## config.mk

```make
export PLATFORM = asap7
export DESIGN_NAME = fact_ctrl
export DESIGN_NICKNAME = d
export VERILOG_FILES = /design/src/rtl/fact_ctrl.sv
export SDC_FILE = /design/constraint.sdc
export NUM_CORES = 1
export LEC_CHECK = 0
export BUFFER_PORTS_ARGS = -buffer_cell BUFx2_ASAP7_75t_R
export CAP_MARGIN = 25
export CORE_MARGIN = 0.75
export CORE_UTILIZATION = 52
export CORNER = BC
export CTS_CLUSTER_DIAMETER = 30
export DETAILED_ROUTE_END_ITERATION = 10
export GPL_TIMING_DRIVEN = 1
export PLACE_DENSITY = 0.85
export SYNTH_ARGS = -nofsm -noshare
export SYNTH_HDL_FRONTEND = slang
export SYNTH_SLANG_ARGS = --single-unit
```

## constraint.sdc

```tcl
# times in ps, capacitances in fF
create_clock -name clk -period 416 [get_ports clk]
set_clock_uncertainty 15 [all_clocks]
set_input_delay 41.6 -clock clk [delete_from_list [all_inputs] [get_ports clk]]
set_output_delay 41.6 -clock clk [all_outputs]
set_load 2 [all_outputs]
```

## src/rtl/fact_ctrl.sv

```systemverilog
// fact_ctrl: request/response sequencer for the factorial datapath.
// It accepts an operand on req_*, runs the datapath through
// LOAD/SETTLE/RUN/CAPT, and returns n! mod 2^SIZE on rsp_*.
// Operands 0 and 1 are answered locally, without starting the datapath.
// Optional build macro: FACT_CTRL_TIMEOUT_EN. When defined, RUN is aborted
// after TIMEOUT cycles and the response carries rsp_err=1 and rsp_result=0.
module fact_ctrl #(
  parameter int SIZE    = 8,
  parameter int TIMEOUT = 300
) (
  input  logic            clk,
  input  logic            rst_n,
  input  logic            req_valid,
  output logic            req_ready,
  input  logic [SIZE-1:0] req_n,
  output logic [SIZE-1:0] dp_n,
  output logic            dp_init,
  output logic            dp_done,
  input  logic            dp_proceed,
  input  logic [SIZE-1:0] dp_result,
  output logic            rsp_valid,
  input  logic            rsp_ready,
  output logic [SIZE-1:0] rsp_result,
  output logic [SIZE-1:0] rsp_n,
  output logic            rsp_err,
  output logic            busy
);

  localparam logic [2:0] S_IDLE   = 3'd0;
  localparam logic [2:0] S_LOAD   = 3'd1;
  localparam logic [2:0] S_SETTLE = 3'd2;
  localparam logic [2:0] S_RUN    = 3'd3;
  localparam logic [2:0] S_CAPT   = 3'd4;
  localparam logic [2:0] S_RESP   = 3'd5;

  logic [2:0]      state_r;
  logic [2:0]      next_state_s;
  logic            accept_s;
  logic            short_s;
  logic            timeout_s;
  logic [SIZE-1:0] dp_n_r;
  logic [SIZE-1:0] rsp_n_r;
  logic [SIZE-1:0] rsp_result_r;

  assign accept_s = (state_r == S_IDLE) && req_valid;
  assign short_s  = (req_n <= SIZE'(1));

`ifdef FACT_CTRL_TIMEOUT_EN
  localparam int CW = $clog2(TIMEOUT + 1);
  logic [CW-1:0] run_cnt_r;
  logic          rsp_err_r;

  // Abort when this RUN cycle is the TIMEOUT-th and the datapath still runs.
  assign timeout_s = (state_r == S_RUN) && dp_proceed &&
                     ((run_cnt_r + CW'(1)) == CW'(TIMEOUT));

  // RUN-cycle counter: cleared in SETTLE (just before RUN), counts in RUN.
  always_ff @(posedge clk or negedge rst_n) begin
    if (!rst_n) begin
      run_cnt_r <= '0;
    end else if (state_r == S_SETTLE) begin
      run_cnt_r <= '0;
    end else if (state_r == S_RUN) begin
      run_cnt_r <= run_cnt_r + CW'(1);
    end else begin
      run_cnt_r <= run_cnt_r;
    end
  end

  // Error flag: set by an abort, cleared by the next accepted request.
  always_ff @(posedge clk or negedge rst_n) begin
    if (!rst_n) begin
      rsp_err_r <= 1'b0;
    end else if (accept_s) begin
      rsp_err_r <= 1'b0;
    end else if (timeout_s) begin
      rsp_err_r <= 1'b1;
    end else begin
      rsp_err_r <= rsp_err_r;
    end
  end

  assign rsp_err = rsp_err_r;
`else
  logic [31:0] unused_timeout_s;

  assign unused_timeout_s = TIMEOUT;
  assign timeout_s        = 1'b0;
  assign rsp_err          = 1'b0;
`endif

  // Next-state logic for the sequencing FSM.
  always_comb begin
    next_state_s = state_r;
    case (state_r)
      S_IDLE: begin
        if (req_valid) begin
          if (short_s) begin
            next_state_s = S_RESP;
          end else begin
            next_state_s = S_LOAD;
          end
        end else begin
          next_state_s = S_IDLE;
        end
      end
      S_LOAD:   next_state_s = S_SETTLE;
      S_SETTLE: next_state_s = S_RUN;
      S_RUN: begin
        if (!dp_proceed) begin
          next_state_s = S_CAPT;
        end else if (timeout_s) begin
          next_state_s = S_RESP;
        end else begin
          next_state_s = S_RUN;
        end
      end
      S_CAPT: next_state_s = S_RESP;
      S_RESP: begin
        if (rsp_ready) begin
          next_state_s = S_IDLE;
        end else begin
          next_state_s = S_RESP;
        end
      end
      default: next_state_s = S_IDLE;
    endcase
  end

  // State register.
  always_ff @(posedge clk or negedge rst_n) begin
    if (!rst_n) begin
      state_r <= S_IDLE;
    end else begin
      state_r <= next_state_s;
    end
  end

  // Operand and result registers; they hold through RESP.
  always_ff @(posedge clk or negedge rst_n) begin
    if (!rst_n) begin
      dp_n_r       <= '0;
      rsp_n_r      <= '0;
      rsp_result_r <= '0;
    end else begin
      if (accept_s) begin
        dp_n_r  <= req_n;
        rsp_n_r <= req_n;
      end else begin
        dp_n_r  <= dp_n_r;
        rsp_n_r <= rsp_n_r;
      end
      if (accept_s && short_s) begin
        rsp_result_r <= SIZE'(1);
      end else if (state_r == S_CAPT) begin
        rsp_result_r <= dp_result;
      end else if (timeout_s) begin
        rsp_result_r <= '0;
      end else begin
        rsp_result_r <= rsp_result_r;
      end
    end
  end

  // Handshake and datapath control decoded from the state register.
  // dp_done in RESP follows rsp_ready, so it pulses only on the handshake cycle.
  always_comb begin
    req_ready = 1'b0;
    dp_init   = 1'b0;
    dp_done   = 1'b1;
    rsp_valid = 1'b0;
    case (state_r)
      S_IDLE:   req_ready = 1'b1;
      S_LOAD:   dp_init   = 1'b1;
      S_SETTLE: dp_done   = 1'b1;
      S_RUN:    dp_done   = 1'b0;
      S_CAPT:   dp_done   = 1'b0;
      S_RESP: begin
        rsp_valid = 1'b1;
        dp_done   = rsp_ready;
      end
      default: req_ready = 1'b0;
    endcase
  end

  assign busy       = (state_r != S_IDLE);
  assign dp_n       = dp_n_r;
  assign rsp_n      = rsp_n_r;
  assign rsp_result = rsp_result_r;

endmodule

```

* Word level (Yosys, flattened, before mapping)
Cells that the tools add are included.
** Word-level totals
- Register bits after elaboration :: 19
- Input port bits :: 21
- Output and inout bits :: 30
- Word-level logic and storage cells :: 26
** Cells by class
- $lt $le $gt $ge :: 1
- Eq/ne operators :: 5
- Muxes and demuxes :: 11
- Reduce and logical (&&, ||, !) cells :: 6
** Operator list (number)
- 3-bit case mux with 6 select lines :: 1
- 8-bit 2-to-1 mux :: 2
- 3-bit 2-to-1 mux :: 4
- 8-bit by 1-bit less-or-equal comparator with 1-bit output (second input constant) :: 1
- 3-bit by 2-bit equality test with 1-bit output (second input constant) :: 2
- 3-bit equality test (second input constant) :: 2
- 3-bit by 1-bit equality test with 1-bit output (second input constant) :: 1
- 3-bit zero test :: 1
- 1-bit 2-to-1 mux :: 3
- 3-bit nonzero test :: 1
- 1-bit logical AND :: 2
- 1-bit case mux with 2 select lines :: 1
- 2-bit nonzero test :: 1
- 2-bit OR reduction :: 1

* Longest topological paths before layout
Gate-level depths: netlist of the first run.
- Depth after elaboration :: 4
- Gate-level depth with buffers :: 6
- Depth with buffers taken out :: 3

* Worst setup path before layout of the first run
OpenSTA, ideal clock, no wires.
- Path type :: register to output
- From :: register state_r[2]
- To :: output busy
- Arrival :: 117.3 ps
- Required time :: 359.4 ps
- Setup slack :: 242.1 ps
- Stages on the path, launching flop included :: 5
- Buffers on the path :: 2
- Path through :: DFFASRHQNx1 BUFx3 BUFx3 AND3x1 INVx1
** On the way
- Cells in the longest elaborated chain, start to end :: 1
** Ends and longest elaborated chain
- start: declaration :: RTL line 36 : logic [2:0] state_r;
- start signal: assignment :: RTL line 135 : state_r <= next_state_s;
- 3-bit nonzero test :: RTL line 186 : assign busy = (state_r != S_IDLE);
- end: declaration :: RTL line 26 : output logic busy
Every way passes these cells.

* Worst setup path in the final report of the first run
- From :: register state_r[2]
- To :: output dp_done
** On the way
- Cells in the longest elaborated chain, start to end :: 3
- Elaborated cells on any way between the ends :: 5
- Those cells by class :: 3 x eq/ne; 1 x mux; 1 x reduce/logical
** Ends and longest elaborated chain
- 3-bit equality test or 3-bit by 2-bit equality test with 1-bit output (tied branches) :: RTL line 172 : case (state_r)
- 2-bit OR reduction (no line)
- 1-bit case mux with 2 select lines * :: RTL line 172
- end: declaration :: RTL line 18 : output logic dp_done,
Mark *: on every way between the ends. The rest lies on a longest branch, timed or not.

==> impl_metrics.toml, run 1 <==
[run_status]
outcome = "finished, final reports clean"

[timing]
setup_viol = 0
period_needed_ps = 267.7
rsz0062_at_grt = "no"
max_freq_mhz = 3735
setup_ws_ps = 148.3
relSlewSlack_pct = 65.29
timing.final.hold_violations = 0
worstMarginPinSlew_ps = 111.1
fin_crit_sh_pct = 64.35
drv_slew = 0
tns_ps = 0

[global_routing]
grt_max_degree = 21
overflow = 0
track_usage_pct = 7.630
grt_pass1_wl_um = 489
grt_pass1_vias = 1200

[place]
place_ws_ps = 177.5
dp.cells = 206
place_hpwl_um = 234.9
placed_area_um2 = 19.35
portBuffers = 49
place_congestion = 0.4962

[yosys]
synth_top_area_share_pct = 46.47
synth_cell_types = 21
syn_area_per_cell_um2 = 0.1325
synth_common_cells = "INVx1, DFFASRHQNx1, NOR2x1, OR3x1"
synth_seq_area_share_pct = 46.47
synthMostInstantiatedCell = "INVx1"
synth_top_area_cell = "DFFASRHQNx1"
ys.warnings.count = 1
ys_seq_elements = 19
syn_inst = 117
syn_area_um2 = 15.50
synthTopCellsByArea = "DFFASRHQNx1, NOR2x1, OA211x2"
synthArstFlopShare_pct = 100.0
synthFlopType = "DFFASRHQNx1"

[worst_hold_path]
worstHoldStart = "req_n[0]"
hold_class = "input pin to register"

[critical_path]
critPathKind = "register to output pin"
r2r_setup_slack_ps = 174
ff2ff_path_depth = 3
cp.arrival_ps = 211
worstPathRequired_ps = 359
cp_max_fo = 20
end_kind = "output pin"
crit_end = "dp_done"
r2r_end = "rsp_result[0]"
r2r-start = "state_r[2]"
crit_start = "state_r[2]"
critPathLaunchType = "register"

[power]
vdd_ir_drop_max_mv = 8.792
p_total_uw = 416.2
leakage_nw = 8.644
p_per_area_nw_per_um2 = 21100

[route]
wl_per_cell_um = 1.379
first_pass_iters = 4
postRouteAntennaNets = 0
drt_wl_total_um = 291
post_drt_via_cell_ratio = 5.754
first_iter_violations = 41
drcViolationCount = 0
routed-via-count = 1214

[final_layout]
nets = 195
layout-drive-gt1-share_pct = 39.31
fin_area_um2 = 19.73
diodes = 0
final_cells = 211
syn2layout_area_growth_pct = 27.28

[die]
fp.dieH_um = 6.959
core-area_um2 = 27.70
die_w_um = 6.959
initial_utilization_pct = 55.95
num_rows = 19
ioPinCount = 51
die_area_um2 = 48.43

[cts]
cts.clk_slew.worst_paths_ps = 25
cts.sinks = 19
cts_root_buf = "BUFx2"
cts_setup_buffers = 0
cts-resized-gates = 0
cts_max_path_buffers = 2
cts_made_buffers = 3
cts_tree = "done"
hold_buffers = 1
htree_levels = 1
clk_latency_ps = 34

[job]
maxCapViolations = 0
## cell type report
class                           instances  area, µm²
Inverter                               22     0.9623
Clock inverter                          1    0.08748
Clock buffer                            3     0.2187
Fill cell                             166      7.975
Sequential cell                        19      7.203
Tie cell                               20     0.8748
Tap cell                               38      1.108
Timing Repair Buffer                   50      3.645
Multi-Input combinational cell         58      5.628
## sequential cells by signal, summed over array words and instances (netlist names)
| name | count |
|---|---|
| state_r | 3 |
| rsp_result | 8 |
| rsp_n | 8 |
## worst min path at each step
stage	end	slack [ps]	cells past startpoint
4_1_cts	rsp_n[0]	2	2
5_1_grt	rsp_n[0]	2	2
6_report	rsp_n[0]	3	2
2_1_floorplan	rsp_n[0]	10	0
3_5_place_dp	rsp_result[4]	35	1
3_3_place_gp	rsp_result[4]	34	1
## cell usage in the layout, fill, tap and decap left out
cell type,n
OA211x2,9
AO21x1,7
OR3x2,1
AND4x1,3
AND3x1,5
OA22x2,1
NAND2x1,2
OR3x1,10
NOR3x1,1
INVx4,1
INVx1,22
AO21x2,3
DFFASRHQNx1,19
TIEHIx1,19
OAI21x1,1
BUFx2,53
TIELOx1,1
OR4x1,2
NOR2x1,13
## where the power goes
part           internal (mW)  switching (mW)  total [mW]
clock                 0.0114          0.0232      0.0346
combinational          0.114           0.109       0.222
sequential             0.122          0.0373       0.159
total                  0.247           0.169       0.416
## stage by stage
stage / util, % / hold WS [ps]
final: 71.21 / 2.589
after global routing: 71.21 / 1.889
after CTS: 71.21 / 2.325
after detailed placement: 69.84 / 35.06
after global placement: 69.84 / 34.38
after floorplan: - / 9.697
## worst max-delay path, stage by stage, from the launching register on
cell	delay, ps
DFFASRHQNx1	89
INVx1	22
OA211x2	37
NOR2x1	9
BUFx2	15
## per-layer routing
| layer | up-vias | wire length (µm) | GRT usage (%) |
|---|---|---|---|
| M1 | 460 | - | - |
| M2 | 639 | 103 | 16.19 |
| M3 | 89 | 143 | 15.19 |
| M4 | 26 | 26 | 2.310 |
| M5 | 0 | 18 | 3.890 |
| M6 | 0 | 0 | 0 |
| M7 | - | 0 | 0 |
## logic make-up (layout without fill, tap and decap cells)
kind of cell	Yosys count	in the layout	share of synthesized area (%)
other	2	20	0.5644
AND/OR/NAND/NOR	37	37	21.92
flip-flops	19	19	46.47
buffers and inverters	38	76	16.65
AO/OA/AOI/OAI	21	21	14.39
Power figures use the tool's default switching activity.
==> run 2, diff against run 1 <==
--- a/config.mk
+++ b/config.mk
@@ -8,12 +8,12 @@
 export BUFFER_PORTS_ARGS = -buffer_cell BUFx2_ASAP7_75t_R
 export CAP_MARGIN = 25
 export CORE_MARGIN = 0.75
-export CORE_UTILIZATION = 52
+export CORE_UTILIZATION = 44
 export CORNER = BC
 export CTS_CLUSTER_DIAMETER = 30
 export DETAILED_ROUTE_END_ITERATION = 10
 export GPL_TIMING_DRIVEN = 1
-export PLACE_DENSITY = 0.85
+export PLACE_DENSITY = 0.77
 export SYNTH_ARGS = -nofsm -noshare
 export SYNTH_HDL_FRONTEND = slang
 export SYNTH_SLANG_ARGS = --single-unit
==> constraint.sdc (replaced) <==
# times in ps, capacitances in fF
create_clock -name clk -period 240 [get_ports clk]
set_clock_uncertainty 15 [all_clocks]
set_input_delay 24 -clock clk [delete_from_list [all_inputs] [get_ports clk]]
set_output_delay 24 -clock clk [all_outputs]
set_load 2 [all_outputs]
==> impl_metrics.toml, run 2 (synthesized netlist as in run 1, its figures left out) <==
[worst_hold_path]
whs_path_depth = 3
min_to = "rsp_n[4]"
worstHoldStart = "req_n[4]"
hold_class = "input pin to register"

[route]
wl_per_cell_um = 1.338
first_pass_iters = 4
drt_wl_total_um = 305
drcViolationCount = 0
postRouteAntennaNets = 0
routed-via-count = 1224
post_drt_via_cell_ratio = 5.368
first_iter_violations = 11

[final_layout]
syn2layout_area_growth_pct = 34.24
layout_commonest_cell = "BUFx2"
layout_common_cells = "BUFx2, INVx1, DFFASRHQNx1, TIEHIx1, NOR2x1"
n_fill_cell = 174
layout-drive-gt1-share_pct = 43.55
final_cells = 228
fin_util_pct = 62.34
nets = 208
diodes = 0

[timing]
relSlewSlack_pct = 77.58
setup_ws_ps = 16.62
rsz0062_at_grt = "no"
worstMarginPinSlew_ps = 71.75
drv_slew = 0
max_freq_mhz = 4477
period_needed_ps = 223.4
tns_ps = 0
timing.final.hold_violations = 0
setup_viol = 0
fin_crit_sh_pct = 93.07

[global_routing]
grt_pass1_wl_um = 526
grt_max_degree = 20
grt_pass1_vias = 1246
overflow = 0
track_usage_pct = 7.171

[critical_path]
crit_family = "flip-flops"
worstPathCellList = "INVx1, OA211x2, NOR2x1, BUFx2"
critPathKind = "register to output pin"
cp.arrival_ps = 184
cp_slowest_cell = "DFFASRHQNx1"
end_kind = "output pin"
worstPathRequired_ps = 201
critPathLaunchType = "register"
ff2ff_path_depth = 3
r2r_end = "rsp_result[1]"
path_buf_inv = 2
r2r-start = "state_r[1]"
cp_max_fo = 12
r2r_setup_slack_ps = 43
max_stage_delay_ps = 72

[power]
vdd_ir_drop_max_mv = 17.93
p_total_uw = 727.9
p_per_area_nw_per_um2 = 34980
leakage_nw = 9.300

[die]
initial_utilization_pct = 46.44
die_w_um = 7.434
ioPinCount = 51
fp.dieH_um = 7.434
die_area_um2 = 55.26
num_rows = 21
core-area_um2 = 33.37

[place]
place_hpwl_um = 235.8
dp.cells = 212
portBuffers = 49
place_ws_ps = 48.65
place_congestion = 0.4868

[cts]
hold_buffers = 11
cts.sinks = 19
cts-resized-gates = 0
cts_tree = "done"
cts.clk_slew.worst_paths_ps = 24
cts_made_buffers = 3
htree_levels = 1
cts_max_path_buffers = 2
cts_setup_buffers = 0
cts_root_buf = "BUFx2"
clk_latency_ps = 33

[job]
maxCapViolations = 0

[run_status]
outcome = "finished, final reports clean"
run 2: how the worst max path moves through the flow:
stage                     from            end  slack, ps  cells after the start
global route        state_r[2]        dp_done          9                      4
finish              state_r[2]        dp_done         17                      4
CTS                 state_r[2]        dp_done         16                      4
floorplan           state_r[1]     state_r[2]         76                      5
detailed placement  state_r[1]  rsp_result[3]         49                      3
global placement    state_r[1]  rsp_result[6]         52                      3
run 2: power by group:
| group | switching, mW | internal [mW] |
|---|---|---|
| Clock | 0.0361 | 0.0223 |
| Sequential | 0.0554 | 0.212 |
| Combinational | 0.198 | 0.204 |
run 2: worst register-to-register path, delay by kind of cell, from the launching register on:
family	cells	stage delay, ps
simple gates	2	83
flops	1	63
compound gates	1	34
run 2: final cells by class:
cell class / count / area, µm² / area share, %
tap: 42 / 1.225 / 5.886
multi-input combinational: 58 / 5.628 / 27.05
clock buffer: 4 / 0.2916 / 1.402
inverter: 22 / 0.9623 / 4.625
timing repair buffer: 63 / 4.622 / 22.21
sequential: 19 / 7.203 / 34.62
tie: 20 / 0.8748 / 4.205
run 2: routing by layer:
| layer | part of all wire, % | global-route usage (%) | wire length (µm) | vias to the layer above |
|---|---|---|---|---|
| M1 | - | - | - | 486 |
| M2 | 38 | 15.24 | 117 | 638 |
| M3 | 48 | 14.13 | 146 | 72 |
| M4 | 8.5 | 2.278 | 26 | 28 |
| M5 | 4.6 | 3.695 | 14 | 0 |
| M6 | 0 | 0 | 0 | 0 |
| M7 | 0 | 0 | 0 | - |
run 2: through the flow:
| step | hold slack, ps | area, µm² |
|---|---|---|
| final | 1.193 | 20.81 |
| after global routing | 0.3996 | 20.81 |
| after CTS | 0.1640 | 20.73 |
| after global placement | 17.56 | 19.64 |
| after floorplan | -7.904 | 16.29 |
| after detailed placement | 18.35 | 19.64 |
==> run 3, diff against run 2 <==
--- a/config.mk
+++ b/config.mk
@@ -10,6 +10,7 @@
 export CORE_MARGIN = 0.75
 export CORE_UTILIZATION = 44
 export CORNER = BC
+export CTS_BUF_LIST = BUFx16f_ASAP7_75t_R
 export CTS_CLUSTER_DIAMETER = 30
 export DETAILED_ROUTE_END_ITERATION = 10
 export GPL_TIMING_DRIVEN = 1
==> impl_metrics.toml, run 3 (synthesized netlist as in run 1, its figures left out) <==
[die]
num_rows = 21
core-area_um2 = 33.37
die_w_um = 7.434
ioPinCount = 51
initial_utilization_pct = 46.44
fp.dieH_um = 7.434
die_area_um2 = 55.26

[timing]
tns_ps = 0
setup_ws_ps = 26.92
fin_crit_sh_pct = 88.78
setup_viol = 0
fin_hold_ws_ps = 0.1881
worstMarginPinSlew_ps = 71.23
max_freq_mhz = 4693
period_needed_ps = 213.1
rsz0062_at_grt = "no"
drv_slew = 0
relSlewSlack_pct = 77.74
timing.final.hold_violations = 0

[worst_hold_path]
hold_class = "input pin to register"
whs_path_depth = 2

[final_layout]
layout_commonest_cell = "BUFx2"
nets = 203
syn2layout_area_growth_pct = 36.50
fin_area_um2 = 21.16
n_fill_cell = 173
diodes = 0
layout_common_cells = "BUFx2, INVx1, DFFASRHQNx1, TIEHIx1, NOR2x1"
layout-drive-gt1-share_pct = 41.44

[cts]
cts.clk_slew.worst_paths_ps = 8
cts_made_buffers = 3
cts.sinks = 19
cts_root_buf = "BUFx16f"
htree_levels = 1
cts_tree = "done"
clk_latency_ps = 28
cts-resized-gates = 0
cts_max_path_buffers = 2

[critical_path]
critPathLaunchType = "register"
cp_max_fo = 12
worstPathRequired_ps = 201
ff2ff_path_depth = 3
end_kind = "output pin"
critPathKind = "register to output pin"
cp.arrival_ps = 174

[global_routing]
grt_pass1_wl_um = 522
overflow = 0
track_usage_pct = 7.054
grt_max_degree = 20
grt_pass1_vias = 1216

[power]
p_total_uw = 831.3
p_per_area_nw_per_um2 = 39290
leakage_nw = 9.904
vdd_ir_drop_max_mv = 20.27

[route]
routed-via-count = 1225
first_pass_iters = 2
post_drt_via_cell_ratio = 5.493
drcViolationCount = 0
wl_per_cell_um = 1.350
drt_wl_total_um = 301
postRouteAntennaNets = 0
first_iter_violations = 6

[place]
place_ws_ps = 48.65
place_congestion = 0.4868
portBuffers = 49
place_hpwl_um = 235.8
placed_area_um2 = 19.64

[job]
maxCapViolations = 0

[run_status]
outcome = "finished, final reports clean"
[run 3: changes by cell type in the layout (fill, tap and decap cells not counted)]
cell	delta
INVx1	+1
BUFx16f	+3
BUFx2	-9
[run 3: through the flow]
stage                     util [%]  instances
after floorplan                  -        135
after global placement       58.85        212
after detailed placement     58.85        212
after CTS                    63.39        223
after global routing         63.39        223
final                        63.39        223
[run 3: worst max-delay path, cell delays in order, from the launching register on]
cell	delay, ps
DFFASRHQNx1	67
INVx1	19
OA211x2	35
NOR2x1	9
BUFx2	15
[run 3: worst paths after layout]
path / startpoint / end / slack (ps)
setup / recovery: state_r[2] / dp_done / 27
hold / removal: req_n[5] / rsp_n[5] / 0.2
setup reg to reg: state_r[1] / rsp_result[7] / 44
hold reg to reg: rsp_result[0] / rsp_result[0] / 38
max in group asynchronous: rst_n / rsp_n[0] / 196
min in group asynchronous: rst_n / rsp_result[6] / 0.9
[run 3: timing repair]
action                                 in CTS  in global routing
setup buffers                               0                  0
endpoints found under the hold margin      25                  0
hold buffers                                7                  0
setup endpoints to repair                   0                  0
[run 3: routing by layer]
layer	vias to the layer above	part of all wire, %	wire length, µm	GRT usage, %
M6	0	0	0	0
M5	0	5.0	15	3.002
M1	476	-	-	-
M4	29	10	30	2.351
M3	82	47	141	14.07
M2	638	37	112	15.24
M7	-	0	0	0
[run 3: layout make-up]
type | count | area [µm²] | area share [%]
flip-flops and latches | 19 | 7.203 | 34.05
multi-input cells | 58 | 5.628 | 26.60
repair buffers | 58 | 4.257 | 20.12
well taps | 42 | 1.225 | 5.789
clock buffers | 3 | 0.9623 | 4.549
tie cells | 20 | 0.8748 | 4.135
inverters | 22 | 0.9623 | 4.549
clock inverters | 1 | 0.04374 | 0.2068
[run 3: power breakdown]
group          switching [mW]  internal, mW  total (mW)
Sequential             0.0550         0.214       0.269
Combinational           0.198         0.203       0.401
Clock                  0.0458         0.115       0.161
